File: config.mk
export PLATFORM = ihp-sg13g2
export DESIGN_NAME = vector_display_engine
export DESIGN_NICKNAME = d
export VERILOG_FILES = /design/src/rtl/vector_display_engine.sv
export SDC_FILE = /design/constraint.sdc
export NUM_CORES = 1
export LEC_CHECK = 0
export BUFFER_PORTS_ARGS = -buffer_cell sg13g2_buf_1
export CAP_MARGIN = 10
export CORE_MARGIN = 20
export CORE_UTILIZATION = 60
export CTS_CLUSTER_DIAMETER = 100
export DETAILED_ROUTE_END_ITERATION = 10
export PLACE_DENSITY = 0.8
export SLEW_MARGIN = 20
export SYNTH_ARGS = -nofsm -noshare
export SYNTH_HDL_FRONTEND = slang
export SYNTH_SLANG_ARGS = --single-unit
File: constraint.sdc
create_clock -name clk -period 3.7 [get_ports clk]
set_clock_uncertainty 0.1 [all_clocks]
set_input_delay 0.185 -clock clk [delete_from_list [all_inputs] [get_ports clk]]
set_output_delay 0.185 -clock clk [all_outputs]
set_load 0.02 [all_outputs]
File: src/rtl/vector_display_engine.sv
// rtl/vector_display_engine.sv - display-list driven X/Y vector beam engine
// Fetches MOVE/LINE/EOL words and steps the beam one point per clock-enable tick.
module vector_display_engine #(
  parameter int OUT_WIDTH   = 8,
  parameter int ADDR_WIDTH  = 8,
  parameter int TICK_DIV    = 100,
  parameter int BLANK_TICKS = 4
) (
  input  logic                   clk,
  input  logic                   rst,
  input  logic                   enable,
  output logic [ADDR_WIDTH-1:0]  addr,
  input  logic [2*OUT_WIDTH+1:0] data_in,
  output logic [OUT_WIDTH-1:0]   x_ch,
  output logic [OUT_WIDTH-1:0]   y_ch,
  output logic                   blank,
  output logic                   busy,
  output logic                   frame_done
);
  localparam int EW = OUT_WIDTH + 2;

  typedef enum logic [2:0] {S_IDLE, S_FETCH, S_DECODE, S_MOVE, S_DRAW, S_EOL} state_t;
  state_t state, state_nx;

  logic [15:0]          tick_cnt;
  logic                 tick;
  logic                 w_pos, w_line;
  logic [OUT_WIDTH-1:0] w_x, w_y;
  logic [OUT_WIDTH-1:0] cur_x, cur_y, tgt_x, tgt_y;
  logic signed [EW-1:0] dx_q, dy_q, err_q;
  logic                 sx_neg, sy_neg;
  logic [15:0]          move_cnt;

  logic signed [EW-1:0] diff_x, diff_y, abs_dx, nabs_dy, err_nx;
  logic signed [EW:0]   e2;
  logic                 step_x, step_y, at_target, move_done, draw_done, prim_done;

  assign w_pos  = data_in[0];
  assign w_line = data_in[1];
  assign w_x    = data_in[OUT_WIDTH+1:2];
  assign w_y    = data_in[2*OUT_WIDTH+1:OUT_WIDTH+2];
  assign tick   = (tick_cnt == 16'(TICK_DIV - 1));

  always_ff @(posedge clk or negedge rst) begin
    if (!rst) tick_cnt <= '0;
    else if (tick) tick_cnt <= '0;
    else tick_cnt <= tick_cnt + 16'd1;
  end

  // Minor-axis ties defer the y step, so shallow lines advance along x first.
  always_comb begin
    diff_x    = $signed({2'b00, w_x}) - $signed({2'b00, cur_x});
    diff_y    = $signed({2'b00, w_y}) - $signed({2'b00, cur_y});
    abs_dx    = diff_x[EW-1] ? -diff_x : diff_x;
    nabs_dy   = diff_y[EW-1] ? diff_y : -diff_y;
    e2        = {err_q, 1'b0};
    step_x    = (e2 >= dy_q);
    step_y    = (e2 < dx_q);
    err_nx    = err_q;
    if (step_x) err_nx = err_nx + dy_q;
    if (step_y) err_nx = err_nx + dx_q;
    at_target = (x_ch == tgt_x) && (y_ch == tgt_y);
    move_done = tick && (move_cnt == 16'(BLANK_TICKS - 1));
    draw_done = tick && at_target;
    prim_done = ((state == S_MOVE) && move_done) || ((state == S_DRAW) && draw_done);
  end

  always_ff @(posedge clk or negedge rst) begin
    if (!rst) state <= S_IDLE;
    else state <= state_nx;
  end

  always_comb begin
    state_nx = state;
    busy     = (state != S_IDLE);
    case (state)
      S_IDLE:   if (enable) state_nx = S_FETCH;
      S_FETCH:  state_nx = S_DECODE;
      S_DECODE: state_nx = w_pos ? S_MOVE : (w_line ? S_DRAW : S_EOL);
      S_MOVE:   if (move_done) state_nx = enable ? S_FETCH : S_IDLE;
      S_DRAW:   if (draw_done) state_nx = enable ? S_FETCH : S_IDLE;
      S_EOL:    state_nx = enable ? S_FETCH : S_IDLE;
      default:  state_nx = S_IDLE;
    endcase
  end

  always_ff @(posedge clk or negedge rst) begin
    if (!rst) begin
      addr       <= '0;
      x_ch       <= '0;
      y_ch       <= '0;
      cur_x      <= '0;
      cur_y      <= '0;
      tgt_x      <= '0;
      tgt_y      <= '0;
      dx_q       <= '0;
      dy_q       <= '0;
      err_q      <= '0;
      sx_neg     <= 1'b0;
      sy_neg     <= 1'b0;
      move_cnt   <= '0;
      blank      <= 1'b1;
      frame_done <= 1'b0;
    end else begin
      frame_done <= 1'b0;
      case (state)
        S_DECODE: begin
          tgt_x    <= w_x;
          tgt_y    <= w_y;
          move_cnt <= '0;
          if (w_pos) begin
            x_ch <= w_x;
            y_ch <= w_y;
          end else if (w_line) begin
            x_ch   <= cur_x;
            y_ch   <= cur_y;
            blank  <= 1'b0;
            dx_q   <= abs_dx;
            dy_q   <= nabs_dy;
            err_q  <= abs_dx + nabs_dy;
            sx_neg <= diff_x[EW-1];
            sy_neg <= diff_y[EW-1];
          end else begin
            addr       <= '0;
            frame_done <= 1'b1;
          end
        end
        S_MOVE: if (tick) move_cnt <= move_cnt + 16'd1;
        S_DRAW: begin
          if (tick && !at_target) begin
            err_q <= err_nx;
            if (step_x) x_ch <= sx_neg ? x_ch - 1'b1 : x_ch + 1'b1;
            if (step_y) y_ch <= sy_neg ? y_ch - 1'b1 : y_ch + 1'b1;
          end
        end
        default: ;
      endcase
      if (prim_done) begin
        cur_x <= tgt_x;
        cur_y <= tgt_y;
        blank <= 1'b1;
        if (addr == '1) begin
          addr       <= '0;
          frame_done <= 1'b1;
        end else begin
          addr <= addr + 1'b1;
        end
      end
    end
  end
endmodule

==> key figures <==
Floorplan
  • Initial Util: 61.30%
  • Die Wd: 205.6 µm
  • # Taps: 0
  • Cell row count: 43
  • Number of I/O pins: 48
  • Die height: slightly above 200 µm
  • Die area: about 0.042 mm²
  • Core Box Area: around 0.027 mm²

Setup path
  • Startpoint Class: primary input
  • Worst r2r dst: err_q[9]$_DFFE_PN0P_
  • Reg2reg start: cur_y[0]$_DFFE_PN0P_
  • Worst EP arrival: ~3300 ps
  • Most used cell, CP: o21ai_1
  • Largest fanout on the critical path: 8
  • Crit-path slowest cell: dlygate4sd3_1
  • Worst setup EP type: flip-flop
  • Critical Path RT: 3840 ps
  • R2R cell count: 15
  • Critical path type: primary input to flip-flop
  • Crit-path cells: dlygate4sd3_1 > buf_1 > nor2b_2 > o21ai_1 > a22oi_1 > nor2_1 > nor4_2 > nand2_2 > mux2_1 > xnor2_1 > a21o_1 > o21ai_1 > a221oi_1 > o21ai_1 > a21o_2 > o21ai_1 > nand3b_1
  • Slowest Stage Delay on Critical Path: between 300 and 400 ps
  • R2R Setup Slk: about 580 ps

Layout
  • Diodes inserted: 0
  • Post-Route Utilization: 67.66%
  • Fin nets: roughly 1,300
  • Layout area overhead: 10.38%
  • Share of layout cells above drive strength 1: under 10%
  • Non-Filler Instances: between 1,000 and 1,500

Synthesis
  • Post-synthesis sequential area ratio: between 30% and 40%
  • Yosys reg bits: approximately 120
  • Area leader, netlist: dfrbpq_1
  • Count leader, synth: o21ai_1
  • Top post-synthesis cells by count: o21ai_1, dfrbpq_1, nand2_1
  • Yosys top cell area share: between 30% and 40%
  • Top_reg_cell synth: dfrbpq_1
  • Syn Area/Cell: 13.70 µm²
  • Cell count after synthesis: between 1,000 and 1,500
  • Distinct cells, synth: 37
  • Post-Syn Area: 0.01645 mm²
  • Top cells by area, synth: dfrbpq_1, o21ai_1, xnor2_1, nand2_1, mux2_1
  • Yosys Warn Count: 1
  • Synthesized net count: between 1,000 and 1,500

Detailed routing
  • DR WL/cell: 25.10 µm
  • DR vias: ~8,500
  • WL Metal3: between 10 and 15 mm
  • Metal4 WL: about 1.2 mm
  • 1st-iter DRT viols: ~600
  • DR pass1 iterations: 5
  • Total wire length: 32.13 mm
  • Metal2 wire length: between 15 and 20 mm
  • DRC violations left: 0
  • DRT antenna net count: 0
  • Vias per cell: between 6 and 7

Timing
  • Max-fanout violation count: 1
  • Setup violation total in the final timing report: 0
  • Final TNS setup: 0 ps
  • Final period util: 84.58%
  • RSZ-0062 raised after global routing: false
  • Final Critical Period: approximately 3100 ps
  • Fin Hold WS: 15.19 ps
  • Max Slew Vio Count: 0
  • Final Hold Vio Count: 0
  • Worst-Margin Slew: roughly 470 ps
  • FMAX: about 320 MHz
  • Worst relative slew slack: between 80% and 90%

Flow run
  • Total of max-cap violations: 0

GRT
  • First-pass GRT wire length: 51.59 mm
  • GRT Total Usage: 10.23%
  • GR peak layer: Metal2
  • Total gr overflow: 0
  • Initial antenna violation count: 0
  • GRT Metal3 Usage: 15.84%
  • Largest net degree at the start of global routing: 17
  • Metal2 Track Usage GR: approximately a quarter
  • Metal4 Track Usage GR: 0.1063%
  • Vias in the first global route: a little over 8,000

Clock tree
  • CTS H-tree lvls: 5
  • CTS tree: built
  • CTS Sinks: around 120
  • Post-CTS setup buffer count: 0
  • CTS clk-pin slew, worst paths: ~20 ps
  • Max clock buf depth: 3
  • Clock latency at the later pin of the worst-skew pair: between 300 and 400 ps
  • Root Driver: buf_8
  • CTS buffer count: 49

Worst hold path
  • Hold Startpoint: data_in[13]
  • Worst hold endpoint: tgt_y[3]$_DFFE_PN0P_
  • Worst Hold Class: primary input to flip-flop
  • Hold depth: 2

Power
  • Power per Cell Area: around 360 mW/mm²
  • Cell leakage power: 661.6 nW
  • VDD IR max: 5.901 mV

Place
  • Dpl hpwl: 23.98 mm
  • Placed cell count: approximately 1,200
  • Number of port buffers: between 40 and 50
  • GPL Wtd Cong: 0.5061

Outcome
  • Failing checks: fanout limit
  • Outcome: finished with violations
-- logic make-up (layout without fill, tap and decap cells) --
logic type             Yosys count  count (layout)  share of synthesized area, %
AO/OA/AOI/OAI                  293             293                         17.53
XOR/XNOR                       106             106                         9.352
buffers and inverters          169             248                         7.036
flip-flops                     122             122                         36.33
multiplexers                    42              42                         4.632
AND/OR/NAND/NOR                469             469                         25.12
-- what timing repair did --
item                      CTS  global route
hold buffers                6             0
resized for setup           0             0
hold endpoints to repair    6             0
-- layer usage --
layer	part of all wire [%]	vias to the layer above
Metal1	-	4347
Metal2	52	3952
Metal3	44	224
Metal4	3.7	2
Metal5	0.037	-
-- worst max-delay path, delay by kind of cell --
family	cells	cell delay (ps)
AO/OA/AOI/OAI	8	1510
AND/OR/NAND/NOR	5	780
buffers and inverters	2	470
multiplexers	1	180
XOR/XNOR	1	140
-- how the worst max path moves through the flow --
stage	depth (start not counted)	endpoint	start
after floorplan	16	err_q[9]$_DFFE_PN0P_	cur_y[0]$_DFFE_PN0P_
after global placement	16	err_q[9]$_DFFE_PN0P_	data_in[10]
after detailed placement	16	err_q[9]$_DFFE_PN0P_	data_in[10]
after CTS	15	err_q[9]$_DFFE_PN0P_	cur_y[0]$_DFFE_PN0P_
after global routing	17	err_q[9]$_DFFE_PN0P_	data_in[10]
final	17	err_q[9]$_DFFE_PN0P_	data_in[10]
-- sequential cells by signal, indices dropped and copies added, names as in the netlist, 3 cells and up --
| name | count |
|---|---|
| cur_x | 8 |
| dx_q | 8 |
| y_ch | 8 |
| cur_y | 8 |
| move_cnt | 16 |
| state | 3 |
| tgt_x | 8 |
| tick_cnt | 16 |
| dy_q | 9 |
| err_q | 10 |
| tgt_y | 8 |
| addr | 8 |
| x_ch | 8 |
-- layout by cell type, fill, tap and decap left out, drive strengths merged, types with 19 or more instances in the layout --
cell type and n:
a21oi 79, xor2 45, o21ai 144, xnor2 61, nor4 22, mux2 42
inv 77, buf 165, nand2 119, nor2 99, a22oi 35, a21o 19
nand2b 44, nand3 45, dfrbpq 122, nor2b 26, nor3 23, and2 22
-- where the power goes --
group / switching, mW / internal, mW
sequential: 0.302 / 2.29
combinational: 1.30 / 0.911
clock: 0.517 / 1.28
-- metrics by stage --
step / worst slack [ps] / power (mW) / instance area [µm²]
6_report: 570.7 / 6.607 / 18160
5_1_grt: 370.6 / 6.956 / 18160
3_3_place_gp: 819.2 / 4.718 / 16530
4_1_cts: 673.7 / 6.592 / 18160
3_5_place_dp: 663.8 / 4.766 / 16530
2_1_floorplan: 1205 / 4.257 / 16450
-- area by class of cell --
type                    instances  area, µm²
clock buffers                  49       1504
clock inverters                 6      32.66
fillers                      1277       8678
inverters                      71      388.3
multi-input cells             910       9319
flip-flops and latches        122       5977
repair buffers                122      939.9
Power figures use the tool's default switching activity.
